===== config.mk =====
export PLATFORM = asap7
export DESIGN_NAME = fft_frame_scheduler
export DESIGN_NICKNAME = d
export VERILOG_FILES = /design/src/rtl/fft_frame_scheduler.sv
export SDC_FILE = /design/constraint.sdc
export NUM_CORES = 1
export LEC_CHECK = 0
export BUFFER_PORTS_ARGS = -buffer_cell BUFx2_ASAP7_75t_R
export CAP_MARGIN = 20
export CORE_MARGIN = 0.75
export CORE_UTILIZATION = 50
export CORNER = WC
export CTS_CLUSTER_SIZE = 25
export DETAILED_ROUTE_END_ITERATION = 8
export HOLD_SLACK_MARGIN = 12.0
export PLACE_DENSITY = 0.88
export REMOVE_ABC_BUFFERS = 1
export SLEW_MARGIN = 10
export SYNTH_ARGS = -nofsm -noshare
export SYNTH_HDL_FRONTEND = slang
export SYNTH_SLANG_ARGS = --single-unit

===== constraint.sdc =====
# times in ps, capacitances in fF
create_clock -name clk -period 450 [get_ports clk]
set_input_delay 22.5 -clock clk [delete_from_list [all_inputs] [get_ports clk]]
set_output_delay 22.5 -clock clk [all_outputs]
set_load 2 [all_outputs]

===== src/rtl/fft_frame_scheduler.sv =====
// fft_frame_scheduler: round-robin, per-frame sharing of one serial SDF FFT
// pipeline; a tag FIFO labels each shuffled output frame with its source.
module fft_frame_scheduler #(
  parameter int N         = 3,
  parameter int NUM_SRC   = 4,
  parameter int W         = 16,
  parameter int TAG_DEPTH = 4
) (
  input  logic                       clk,
  input  logic                       reset,
  input  logic [NUM_SRC-1:0]         src_req,
  input  logic [NUM_SRC-1:0]         src_valid,
  input  logic [NUM_SRC*W-1:0]       src_data,
  output logic [NUM_SRC-1:0]         src_gnt,
  output logic                       fft_start,
  output logic [W-1:0]               fft_ip,
  input  logic                       fft_op_ready,
  output logic                       out_valid,
  output logic                       out_first,
  output logic [$clog2(NUM_SRC)-1:0] out_tag,
  output logic                       busy,
  output logic                       err_underrun,
  output logic                       err_orphan
);

  localparam int TW = $clog2(NUM_SRC);
  localparam int AW = $clog2(TAG_DEPTH);

  typedef enum logic {IDLE, LOAD} state_t;

  state_t         state;
  logic [N-1:0]   cnt;
  logic [N-1:0]   ocnt;
  logic [TW-1:0]  gnt_id;
  logic [TW-1:0]  ptr;
  logic [TW-1:0]  tag_q;
  logic [TW-1:0]  tags [TAG_DEPTH];
  logic [AW:0]    wr_ptr;
  logic [AW:0]    rd_ptr;

  logic           empty;
  logic           full;
  logic           push;
  logic           pop;
  logic           last;
  logic [TW-1:0]  gnt_nxt;
  logic [W-1:0]   gnt_data;
  logic           gnt_valid;

  logic [TW-1:0]      arb_base;
  logic [TW-1:0]      arb_id;
  logic [NUM_SRC-1:0] arb_req;
  logic               arb_hit;

  assign empty = wr_ptr == rd_ptr;
  assign full  = (wr_ptr[AW] != rd_ptr[AW]) &&
                 (wr_ptr[AW-1:0] == rd_ptr[AW-1:0]);
  assign last  = cnt == '1;
  assign push  = (state == LOAD) && (cnt == '0);
  assign pop   = fft_op_ready && !empty;

  assign gnt_nxt   = (int'(gnt_id) == NUM_SRC - 1) ?
                     '0 : gnt_id + 1'b1;
  assign gnt_data  = src_data[int'(gnt_id)*W +: W];
  assign gnt_valid = src_valid[gnt_id];

  // At a frame end the finishing grantee is masked so a contiguous
  // grant always moves on to another requester.
  always_comb begin
    arb_base = (state == LOAD) ? gnt_nxt : ptr;
    arb_req  = (state == LOAD) ? (src_req & ~src_gnt) : src_req;
    arb_hit  = 1'b0;
    arb_id   = '0;
    for (int i = 0; i < NUM_SRC; i++) begin
      if (!arb_hit &&
          arb_req[(int'(arb_base) + i) % NUM_SRC]) begin
        arb_hit = 1'b1;
        arb_id  = TW'((int'(arb_base) + i) % NUM_SRC);
      end
    end
  end

  always_ff @(posedge clk or posedge reset) begin
    if (reset) begin
      state        <= IDLE;
      src_gnt      <= '0;
      gnt_id       <= '0;
      ptr          <= '0;
      cnt          <= '0;
      fft_start    <= 1'b0;
      fft_ip       <= '0;
      err_underrun <= 1'b0;
    end else begin
      fft_start <= 1'b0;
      fft_ip    <= '0;
      unique case (state)
        IDLE: begin
          if (arb_hit && !full) begin
            state   <= LOAD;
            src_gnt <= NUM_SRC'(1) << arb_id;
            gnt_id  <= arb_id;
            cnt     <= '0;
          end
        end
        LOAD: begin
          fft_start <= cnt == '0;
          if (gnt_valid) fft_ip <= gnt_data;
          else err_underrun <= 1'b1;
          cnt <= cnt + 1'b1;
          if (last) begin
            ptr <= gnt_nxt;
            if (arb_hit && !full) begin
              src_gnt <= NUM_SRC'(1) << arb_id;
              gnt_id  <= arb_id;
            end else begin
              state   <= IDLE;
              src_gnt <= '0;
            end
          end
        end
        default: state <= IDLE;
      endcase
    end
  end

  always_ff @(posedge clk) begin
    if (push) tags[wr_ptr[AW-1:0]] <= gnt_id;
  end

  always_ff @(posedge clk or posedge reset) begin
    if (reset) begin
      wr_ptr     <= '0;
      rd_ptr     <= '0;
      ocnt       <= '0;
      tag_q      <= '0;
      err_orphan <= 1'b0;
    end else begin
      if (push) wr_ptr <= wr_ptr + 1'b1;
      if (pop) begin
        tag_q  <= tags[rd_ptr[AW-1:0]];
        rd_ptr <= rd_ptr + 1'b1;
        ocnt   <= '1;
      end else if (ocnt != '0) begin
        ocnt <= ocnt - 1'b1;
      end
      if (fft_op_ready && empty) err_orphan <= 1'b1;
    end
  end

  // Output framing starts in the op_ready cycle itself.
  assign out_valid = pop || (ocnt != '0);
  assign out_first = pop;
  assign out_tag   = pop ? tags[rd_ptr[AW-1:0]] : tag_q;
  assign busy      = (state != IDLE) || !empty;

endmodule


==> impl_metrics.sql, run 1 <==
INSERT INTO impl_metrics (metric_group, metric, value, unit) VALUES
('timing', 'timing_worst_slew_pin_value', '111', 'ps'),
('hold_path', 'hold_wc_startpoint', 'src_data[30]', ''),
('worst_setup_path', 'timing.critical_path.from_type', 'flop', ''),
('pwr', 'total_leakage_power', '0.604', 'uW'),
('hold_path', 'min_delay_path_depth', '4', ''),
('synthesis', 'synthesis.yosys.warnings', '1', ''),
('synthesis', 'synth_area', '46.3', 'um2'),
('final_layout', 'diodes', '0', ''),
('timing', 'layout_worst_path_cycle_share', '105', '%'),
('worst_setup_path', 'reg_to_reg_critical_path_startpoint', 'wr_ptr[0]$_DFFE_PP0P_', ''),
('floorplanning', 'floorplan.io_pins', '103', ''),
('synthesis', 'synth_cells', '368', ''),
('detailed_routing', 'viasPerCell', '5.89', ''),
('global_route', 'vias_in_the_first_global_route', '3537', ''),
('worst_setup_path', 'worst-r2r-setup-slack', '12', 'ps'),
('hold_path', 'hold_path_end', 'fft_ip[14]$_DFF_PP0_', ''),
('clock_network', 'clkLatencyLatePin', '87', 'ps'),
('placed_design', 'place_congestion', '0.568', ''),
('placed_design', 'placed_cell_area', '55.3', 'um2'),
('floorplanning', 'die_area', '124', 'um2'),
('global_route', 'grt_use_total', '9.26', '%'),
('timing', 'max_clock_freq', '2.12', 'GHz'),
('clock_network', 'cts_tree', 'built', ''),
('global_route', 'global_route.overflow_total', '0', ''),
('timing', 'final_period_minus_worst_setup_slack', '472', 'ps'),
('worst_setup_path', 'reg2regPathDepth', '7', ''),
('detailed_routing', 'vias', '3584', ''),
('run_status', 'outcome', 'finished with violations', ''),
('worst_setup_path', 'worst_r2r_endpoint', 'rd_ptr[2]$_DFFE_PP0P_', ''),
('floorplanning', 'core_outline_area', '90.8', 'um2'),
('timing', 'fin_worst_skew', '11.1', 'ps'),
('pwr', 'p_seq_share', '29.7', '%'),
('timing', 'timing.final.hold_violations', '0', ''),
('final_layout', 'drive_above_1_share', '48.0', '%'),
('timing', 'worst_slew_margin_relative_to_its_limit', '65.2', '%'),
('pwr', 'internal_power', '426', 'uW'),
('worst_setup_path', 'timing.setup.critical_path_class', 'flop to output pin', ''),
('detailed_routing', 'drtAntennaViolNets', '0', ''),
('hold_path', 'timing.hold.worst.class', 'input port to flop', ''),
('placed_design', 'hpwlAfterDp', '707', 'um'),
('floorplanning', 'fp.dieH', '11.1', 'um'),
('timing', 'grt_setup_unrepaired', 'true', ''),
('detailed_routing', 'drt_pre_antenna_iters', '4', ''),
('synthesis', 'synth.yosys.seq_area_share', '39.4', '%'),
('synthesis', 'synth.distinct_cells', '37', ''),
('timing', 'setup_violations', '4', ''),
('global_route', 'grt_pass1_wl', '1510', 'um'),
('pwr', 'power.density', '11300', 'mW/mm2'),
('synthesis', 'ys_seq_elements', '50', ''),
('placed_design', 'port_buffer_count', '102', ''),
('timing', 'final.setup.worst_slack', '-22.0', 'ps'),
('final_layout', 'layout.cell_area.non_filler', '60.2', 'um2'),
('run_status', 'failed_checks', 'setup timing', ''),
('clock_network', 'cts_htree_levels', '2', ''),
('global_route', 'grt_max_degree', '46', ''),
('worst_setup_path', 'critPathCaptureType', 'output pin', ''),
('floorplanning', 'floorplan.initialDensity', '51.0', '%'),
('detailed_routing', 'finalWirelength', '924', 'um'),
('detailed_routing', 'detail_route.drc_violations', '0', ''),
('clock_network', 'cts-buffers-inserted', '5', ''),
('floorplanning', 'die-width', '11.1', 'um'),
('clock_network', 'clock_path_buffers', '2', ''),
('worst_setup_path', 'data_required_time_at_the_worst_endpoint', '428', 'ps'),
('pwr', 'power.ir.vdd_worst', '0.00462', 'V'),
('final_layout', 'area_growth_syn_to_layout', '30.0', '%'),
('clock_network', 'clock_sinks', '50', ''),
('timing', 'final-max-slew-violation-count', '0', ''),
('flow_run', 'cap_violations', '0', ''),
('worst_setup_path', 'timing.critical_path.fanout_max', '7', ''),
('pwr', 'clockPowerShare', '9.0', '%'),
('synthesis', 'syn_area_per_cell', '0.126', 'um2');
[registers in the layout (all words and copies together) (netlist names)]
name / count
wr_ptr: 3
tags: 8
err_orphan: 1
err_underrun: 1
state: 1
rd_ptr: 3
cnt: 3
src_gnt: 4
gnt_id: 2
fft_start: 1
fft_ip: 16
tag_q: 2
ptr: 2
ocnt: 3
[power by group through the flow]
stage                     Combinational (uW)  Sequential (uW)  Clock (uW)
after floorplan                          281              234           0
after global placement                   377              206           0
after detailed placement                 384              208           0
after CTS                                408              204        61.6
after global routing                     440              206        65.0
final                                    419              203        61.3
[cell usage after synthesis, drive strengths merged]
library cell	count	area share, %
NOR2	6	1.1
AND5	1	0.25
AO32	3	0.76
OA21	12	2.6
DFFASRHQN	42	34
OAI21	9	2.3
AO21	28	5.3
OR2	6	1.2
NAND2	35	6.7
INV	75	7.1
BUF	38	7.6
AND2	22	4.3
NAND3	1	0.35
AOI21	6	1.5
OR4	1	0.22
TIEHI	1	0.094
OA211	36	9.1
OR3	7	1.3
OAI22	3	0.94
AND4	6	1.4
XNOR2	5	1.8
AO221	1	0.31
AOI211	1	0.38
AND3	8	1.5
DFFHQN	8	5.0
XOR2	6	2.1
NOR3	1	0.35
[cells by family (layout without fill, tap and decap cells)]
group                     after synthesis  after routing  share of synthesized area [%]
DFF                                    50             50                           39.4
and+or+nand+nor                        94             94                           18.8
buffers and inverters                 113            242                           14.7
xor gates and xnor gates               11             11                           3.87
other                                   1             42                         0.0944
AOI/OAI and AO/OA                      99             99                           23.2
[layer usage]
metal  global-route usage, %  up-vias  wire, um
M1                         -     1464         -
M2                      17.9     1846       299
M3                      19.8      231       479
M4                      5.04       43       119
M5                      2.34        0        25
M6                         0        0         0
M7                         0        -         0
[stage by stage]
stage | instances | setup TNS (ps) | hold WS [ps] | worst slack, ps
final | 608 | -37.8 | 19.5 | -22.0
after detailed placement | 557 | 0 | 62.9 | 31.7
after CTS | 597 | -77.0 | 13.6 | -31.0
after global placement | 557 | 0 | 61.8 | 37.9
after global routing | 608 | -124 | 12.7 | -39.4
after floorplan | 371 | -5502 | 27.2 | -262
[critical path: stages, from the launching register on]
cell and delay [ps]:
DFFASRHQNx1 124, XOR2x2 50, OR3x1 57, NAND2x2 40
AND4x1 51, INVx1 13, BUFx3 29
[how the worst max path moves through the flow]
stage	from	endpoint	slack, ps	depth (start not counted)
floorplan	gnt_id[1]$_DFFE_PP0P_	fft_ip[0]$_DFF_PP0_	-262	5
global placement	gnt_id[0]$_DFFE_PP0P_	fft_ip[9]$_DFF_PP0_	38	5
detailed placement	state$_DFF_PP0_	wr_ptr[2]$_DFFE_PP0P_	32	6
CTS	wr_ptr[1]$_DFFE_PP0P_	out_valid	-31	6
global route	wr_ptr[1]$_DFFE_PP0P_	out_valid	-39	6
finish	wr_ptr[0]$_DFFE_PP0P_	out_valid	-22	6
[layout make-up]
type                       count  area [um2]
tap                           70        2.04
clock buffer                   7       0.875
sequential                    50        18.3
clock inverter                 1      0.0729
tie                           42        1.84
fill                         467        30.6
multi-input combinational    204        21.2
inverter                      75        3.34
timing repair buffer         159        12.6
[timing repair]
item	CTS	global route
resized for setup	11	7
setup endpoints to repair	4	11
pin swaps	5	2
setup buffers	7	4
hold buffers	25	5
endpoints found under the hold margin	61	25
No activity file was read; power rests on OpenSTA's default activity.
==> inputs of run 2 (changes only) <==
clock period = 570 ps   (was 450 ps; I/O delays follow)
==> run 2 against run 1 <==
The flow now finishes without violations. Clock power fell by 30%. Critical endpoint unchanged. Global-route usage fell by 0.11 points. Critical path depth stayed put.
==> impl_metrics.sql, run 2 (synthesis gave the netlist of run 1 again) <==
INSERT INTO impl_metrics (metric_group, metric, value, unit) VALUES
('run_status', 'outcome', 'finished clean', ''),
('clock_network', 'clock_path_buffers', '2', ''),
('floorplanning', 'die-width', '11.1', 'um'),
('worst_setup_path', 'critPathCaptureType', 'output pin', ''),
('hold_path', 'timing.hold.worst.class', 'input port to flop', ''),
('detailed_routing', 'initialDrtViolationCount', '56', ''),
('detailed_routing', 'route.layer.m2.wl', '286', 'um'),
('final_layout', 'layout.cell_area.non_filler', '57.2', 'um2'),
('detailed_routing', 'drt_pre_antenna_iters', '4', ''),
('final_layout', 'fillerInstances', '465', ''),
('detailed_routing', 'routed-wl-m3', '431', 'um'),
('final_layout', 'layout_common_cells', 'BUFx2, INVx1, DFFASRHQNx1, TIEHIx1, OA211x2', ''),
('pwr', 'switchingPower', '193', 'uW'),
('worst_setup_path', 'worst-path-buf-inv', '2', ''),
('global_route', 'grt_pass1_wl', '1510', 'um'),
('final_layout', 'area_growth_syn_to_layout', '23.5', '%'),
('floorplanning', 'row_count', '35', ''),
('timing', 'max_clock_freq', '1.87', 'GHz'),
('worst_setup_path', 'timing.critical_path.from_type', 'flop', ''),
('clock_network', 'cts-buffers-inserted', '5', ''),
('pwr', 'power.ir.vdd_worst', '0.00281', 'V'),
('timing', 'timing_worst_slew_pin_value', '237', 'ps'),
('detailed_routing', 'vias', '3548', ''),
('timing', 'final-max-slew-violation-count', '0', ''),
('global_route', 'grt_use_total', '9.14', '%'),
('timing', 'grt_setup_unrepaired', 'false', ''),
('timing', 'worst_slew_margin_relative_to_its_limit', '25.9', '%'),
('timing', 'setup_violations', '0', ''),
('worst_setup_path', 'crit_path_cell_trace', 'XOR2x2 > OR3x1 > NAND2x2 > AND4x1 > INVx1 > BUFx2', ''),
('clock_network', 'cts_tree', 'built', ''),
('pwr', 'power.density', '8780', 'mW/mm2'),
('detailed_routing', 'dr_wl_m4', '131', 'um'),
('final_layout', 'diodes', '0', ''),
('final_layout', 'multi_input_comb_area', '21.2', 'um2'),
('final_layout', 'mostFrequentLayoutCell', 'BUFx2', ''),
('pwr', 'internal_power', '309', 'uW'),
('clock_network', 'cts_htree_levels', '2', ''),
('worst_setup_path', 'reg2regPathDepth', '6', ''),
('global_route', 'grt_max_degree', '43', ''),
('final_layout', 'drive_above_1_share', '45.4', '%'),
('final_layout', 'final_util', '63.0', '%'),
('floorplanning', 'floorplan.initialDensity', '51.0', '%'),
('global_route', 'vias_in_the_first_global_route', '3577', ''),
('floorplanning', 'floorplan.io_pins', '103', ''),
('clock_network', 'clk_transition_reported_paths', '65', 'ps'),
('detailed_routing', 'highest-signal-layer', 'M5', ''),
('placed_design', 'place_congestion', '0.540', ''),
('final_layout', 'number_of_flip_flops_under_the_largest_register_name', '16', ''),
('floorplanning', 'die_area', '124', 'um2'),
('worst_setup_path', 'timing.setup.critical_path_class', 'flop to output pin', ''),
('placed_design', 'hpwlAfterDp', '681', 'um'),
('pwr', 'switching_share', '38.4', '%'),
('clock_network', 'clkLatencyLatePin', '85', 'ps'),
('floorplanning', 'core_outline_area', '90.8', 'um2'),
('detailed_routing', 'detail_route.drc_violations', '0', ''),
('final_layout', 'layout.area.seq', '18.3', 'um2'),
('worst_setup_path', 'top_cell_family_by_delay_on_the_critical_path', 'simple AND/OR/NAND/NOR gates', ''),
('timing', 'fin_worst_skew', '10.2', 'ps'),
('placed_design', 'placed_cell_area', '54.7', 'um2'),
('clock_network', 'cts.repair_timing.setup_buffer_count', '0', ''),
('worst_setup_path', 'worst_ep_arrival_time', '508', 'ps'),
('timing', 'final_period_minus_worst_setup_slack', '536', 'ps'),
('timing', 'timing.final.hold_violations', '0', ''),
('floorplanning', 'fp.dieH', '11.1', 'um'),
('detailed_routing', 'viasPerCell', '6.09', ''),
('final_layout', 'largest_register', 'fft_ip', ''),
('worst_setup_path', 'max_stage_delay', '151', 'ps'),
('worst_setup_path', 'data_required_time_at_the_worst_endpoint', '542', 'ps'),
('pwr', 'total_leakage_power', '0.546', 'uW'),
('hold_path', 'min_delay_path_depth', '5', ''),
('clock_network', 'clock_sinks', '50', ''),
('worst_setup_path', 'cp.depth', '6', ''),
('timing', 'holdWs', '16.5', 'ps'),
('detailed_routing', 'drtAntennaViolNets', '0', ''),
('clock_network', 'post_cts_resized', '0', ''),
('pwr', 'p_seq_share', '33.2', '%'),
('detailed_routing', 'detail_route.wl_per_cell', '1.50', 'um'),
('global_route', 'global_route.overflow_total', '0', ''),
('pwr', 'clockPowerShare', '8.6', '%'),
('placed_design', 'port_buffer_count', '102', ''),
('final_layout', 'final_nets', '587', ''),
('clock_network', 'clock_root_buffer', 'BUFx2', ''),
('detailed_routing', 'finalWirelength', '877', 'um'),
('worst_setup_path', 'timing.critical_path.fanout_max', '9', ''),
('pwr', 'combPwrFrac', '58.3', '%'),
('worst_setup_path', 'cp_slowest_cell', 'DFFASRHQNx1', ''),
('timing', 'layout_worst_path_cycle_share', '94.0', '%'),
('clock_network', 'cts_hold_buffers', '24', ''),
('flow_run', 'cap_violations', '0', '');
==> run 2: cell type report <==
class | instances | area share [%]
well taps | 70 | 3.57
flip-flops and latches | 50 | 31.9
clock buffers | 8 | 1.43
tie cells | 42 | 3.21
repair buffers | 134 | 17.1
inverters | 75 | 5.78
multi-input cells | 204 | 37.1
==> run 2: routing by layer <==
layer | up-vias | track usage (%)
M7 | - | 0
M5 | 0 | 2.07
M2 | 1853 | 17.8
M4 | 42 | 5.79
M6 | 0 | 0
M3 | 241 | 19.0
M1 | 1412 | -
==> run 2: final timing paths <==
path                                        from                endpoint  slack, ps
hold / removal                        src_req[3]  src_gnt[3]$_DFFE_PP0P_         16
min in group asynchronous                  reset     fft_ip[6]$_DFF_PP0_         23
hold reg to reg             tags[3][0]$_DFFE_PP_    tags[3][0]$_DFFE_PP_         76
max in group asynchronous                  reset  src_gnt[1]$_DFFE_PP0P_        384
setup / recovery           rd_ptr[0]$_DFFE_PP0P_               out_valid         34
setup reg to reg                 state$_DFF_PP0_  src_gnt[2]$_DFFE_PP0P_         90
==> run 2: stage by stage <==
stage                     total power (uW)  setup WS (ps)  cells  TNS (ps)
after floorplan                        406           -142    371     -2669
after global placement                 453            106    551         0
after detailed placement               459           95.1    551         0
after CTS                              504           30.3    583         0
after global routing                   524           10.1    583         0
final                                  503           33.9    583         0
==> run 2: worst reg2reg max path: stages, from the launching register on <==
cell	delay, ps
DFFASRHQNx1	126
BUFx2	75
OR2x4	69
AND4x2	31
AO221x1	50
OR4x1	76
OAI22x1	29
==> run 2: power groups by stage <==
stage	sequential (uW)	clock, uW	combinational, uW
after floorplan	184	0	222
after global placement	169	0	284
after detailed placement	170	0	290
after CTS	167	43.5	293
after global routing	169	45.3	309
final	167	43.2	293
==> inputs of run 3 (changes only) <==
PLACE_DENSITY = unset   (was 0.88)
PLACE_DENSITY_LB_ADDON = 0.2   (was unset)
==> run 3 against run 2 <==
Worst setup slack got worse by 4.3 ps. Non-clock buffer count grew 2. Final cell count increased by 0.34%. Register-to-register slack better by 16 ps. Combinational power about the same. Critical path type unchanged. Critical endpoint unchanged. Largest power group unchanged. Highest routed layer unchanged.
==> impl_metrics.sql, run 3 (synthesis gave the netlist of run 1 again) <==
INSERT INTO impl_metrics (metric_group, metric, value, unit) VALUES
('run_status', 'outcome', 'finished clean', ''),
('clock_network', 'cts-buffers-inserted', '5', ''),
('floorplanning', 'die-width', '11.1', 'um'),
('final_layout', 'instances_no_fill', '585', ''),
('placed_design', 'placed_cell_area', '54.7', 'um2'),
('global_route', 'grt_max_degree', '40', ''),
('detailed_routing', 'drtAntennaViolNets', '0', ''),
('detailed_routing', 'route.layer.m2.wl', '303', 'um'),
('floorplanning', 'row_count', '35', ''),
('global_route', 'grt_pass1_wl', '1420', 'um'),
('detailed_routing', 'initialDrtViolationCount', '84', ''),
('worst_setup_path', 'reg_to_reg_critical_path_startpoint', 'state$_DFF_PP0_', ''),
('detailed_routing', 'detail_route.drc_violations', '0', ''),
('hold_path', 'min_delay_path_depth', '5', ''),
('clock_network', 'cts_hold_buffers', '25', ''),
('final_layout', 'multi_input_comb_area', '21.2', 'um2'),
('timing', 'fin_worst_skew', '10.4', 'ps'),
('hold_path', 'hold_path_end', 'err_underrun$_DFFE_PP0P_', ''),
('floorplanning', 'fp.dieH', '11.1', 'um'),
('timing', 'max_clock_freq', '1.85', 'GHz'),
('floorplanning', 'floorplan.initialDensity', '51.0', '%'),
('clock_network', 'cts_htree_levels', '2', ''),
('worst_setup_path', 'crit_path_cell_trace', 'XOR2x2 > OR3x1 > NAND2x2 > AND4x1 > INVx1 > BUFx2', ''),
('worst_setup_path', 'worst_ep_arrival_time', '512', 'ps'),
('detailed_routing', 'finalWirelength', '858', 'um'),
('final_layout', 'final_nets', '589', ''),
('floorplanning', 'die_area', '124', 'um2'),
('placed_design', 'hpwlAfterDp', '666', 'um'),
('final_layout', 'final_util', '62.9', '%'),
('placed_design', 'port_buffer_count', '102', ''),
('detailed_routing', 'viasPerCell', '5.97', ''),
('detailed_routing', 'routed-wl-m3', '417', 'um'),
('final_layout', 'layout_common_cells', 'BUFx2, INVx1, DFFASRHQNx1, TIEHIx1, OA211x2', ''),
('pwr', 'power.ir.vdd_worst', '0.00277', 'V'),
('timing', 'final_period_minus_worst_setup_slack', '540', 'ps'),
('worst_setup_path', 'worst-r2r-setup-slack', '106', 'ps'),
('floorplanning', 'floorplan.io_pins', '103', ''),
('global_route', 'vias_in_the_first_global_route', '3388', ''),
('timing', 'setup_violations', '0', ''),
('detailed_routing', 'vias', '3493', ''),
('worst_setup_path', 'worst_r2r_endpoint', 'src_gnt[0]$_DFFE_PP0P_', ''),
('floorplanning', 'core_outline_area', '90.8', 'um2'),
('worst_setup_path', 'timing.critical_path.from_type', 'flop', ''),
('detailed_routing', 'detail_route.wl_per_cell', '1.47', 'um'),
('final_layout', 'layout.cell_area.non_filler', '57.2', 'um2'),
('worst_setup_path', 'timing.setup.critical_path_class', 'flop to output pin', ''),
('worst_setup_path', 'reg2regPathDepth', '6', ''),
('hold_path', 'timing.hold.worst.class', 'input port to flop', ''),
('final_layout', 'layout.area.seq', '18.3', 'um2'),
('worst_setup_path', 'cp_slowest_cell', 'DFFASRHQNx1', ''),
('timing', 'grt_setup_unrepaired', 'false', ''),
('worst_setup_path', 'max_stage_delay', '157', 'ps'),
('final_layout', 'number_of_flip_flops_under_the_largest_register_name', '16', ''),
('final_layout', 'largest_register', 'fft_ip', ''),
('flow_run', 'cap_violations', '0', ''),
('timing', 'worst_slew_margin_relative_to_its_limit', '32.5', '%'),
('detailed_routing', 'highest-signal-layer', 'M5', ''),
('clock_network', 'clkLatencyLatePin', '85', 'ps'),
('detailed_routing', 'dr_wl_m4', '110', 'um'),
('final_layout', 'mostFrequentLayoutCell', 'BUFx2', ''),
('global_route', 'grt_use_total', '8.66', '%'),
('clock_network', 'clock_root_buffer', 'BUFx2', ''),
('final_layout', 'diodes', '0', ''),
('final_layout', 'area_growth_syn_to_layout', '23.3', '%'),
('worst_setup_path', 'timing.critical_path.fanout_max', '9', ''),
('clock_network', 'cts_tree', 'built', ''),
('pwr', 'report.power.total', '495', 'uW'),
('global_route', 'global_route.overflow_total', '0', ''),
('clock_network', 'clk_transition_reported_paths', '70', 'ps'),
('timing', 'timing_worst_slew_pin_value', '216', 'ps'),
('timing', 'final-max-slew-violation-count', '0', ''),
('hold_path', 'hold_wc_startpoint', 'src_valid[2]', ''),
('final_layout', 'fillerInstances', '522', ''),
('detailed_routing', 'drt_pre_antenna_iters', '4', ''),
('placed_design', 'post-place-cells', '552', ''),
('clock_network', 'cts.repair_timing.setup_buffer_count', '0', ''),
('clock_network', 'clock_sinks', '50', ''),
('placed_design', 'place_congestion', '0.555', ''),
('worst_setup_path', 'data_required_time_at_the_worst_endpoint', '542', 'ps'),
('pwr', 'total_leakage_power', '0.542', 'uW'),
('timing', 'layout_worst_path_cycle_share', '94.8', '%'),
('timing', 'timing.final.hold_violations', '0', ''),
('clock_network', 'clock_path_buffers', '2', ''),
('pwr', 'power.density', '8670', 'mW/mm2'),
('clock_network', 'post_cts_resized', '0', ''),
('timing', 'tns', '0', 'ps'),
('final_layout', 'drive_above_1_share', '45.6', '%'),
('worst_setup_path', 'critPathCaptureType', 'output pin', '');
[run 3: changes by cell type in the layout (fill, tap and decap cells not counted)]
cell,change
BUFx10,-1
BUFx2,+3
BUFx8,-1
INVx3,+1
[run 3: worst max path at each step]
stage | startpoint | end | slack [ps] | cells past startpoint
floorplan | gnt_id[1]$_DFFE_PP0P_ | fft_ip[0]$_DFF_PP0_ | -142 | 5
global placement | state$_DFF_PP0_ | src_gnt[1]$_DFFE_PP0P_ | 120 | 6
detailed placement | state$_DFF_PP0_ | src_gnt[0]$_DFFE_PP0P_ | 113 | 6
CTS | wr_ptr[1]$_DFFE_PP0P_ | out_valid | 27 | 6
global route | wr_ptr[1]$_DFFE_PP0P_ | out_valid | 7 | 6
finish | wr_ptr[1]$_DFFE_PP0P_ | out_valid | 30 | 6
[run 3: report_power, final]
part           switching [uW]  total [uW]  internal, uW
clock                    25.0        35.4          10.4
sequential               31.2         167           135
combinational             137         293           156
total                     193         495           302
[run 3: area by class of cell]
class | instances | area share, %
clock inverter | 1 | 0.128
sequential | 50 | 31.9
tap | 70 | 3.57
tie | 42 | 3.21
clock buffer | 7 | 0.893
timing repair buffer | 136 | 17.3
inverter | 75 | 5.79
multi-input combinational | 204 | 37.1
[run 3: layer usage]
metal	GRT usage [%]	vias up
M7	0	-
M6	0	0
M5	2.28	0
M4	4.77	41
M3	17.6	222
M2	17.7	1811
M1	-	1419
[run 3: worst max-delay path: cells and delay by family, from the launching register on]
family | cells | cell delay (ps)
AND/OR/NAND/NOR | 3 | 163
XOR/XNOR | 1 | 59
flip-flops | 1 | 157
buffers and inverters | 2 | 45
[run 3: through the flow]
stage / worst slack (ps) / hold WS, ps
after floorplan: -142 / 33.2
after global placement: 120 / 68.8
after detailed placement: 113 / 70.2
after CTS: 27.0 / 15.1
after global routing: 6.56 / 12.5
final: 29.6 / 17.3
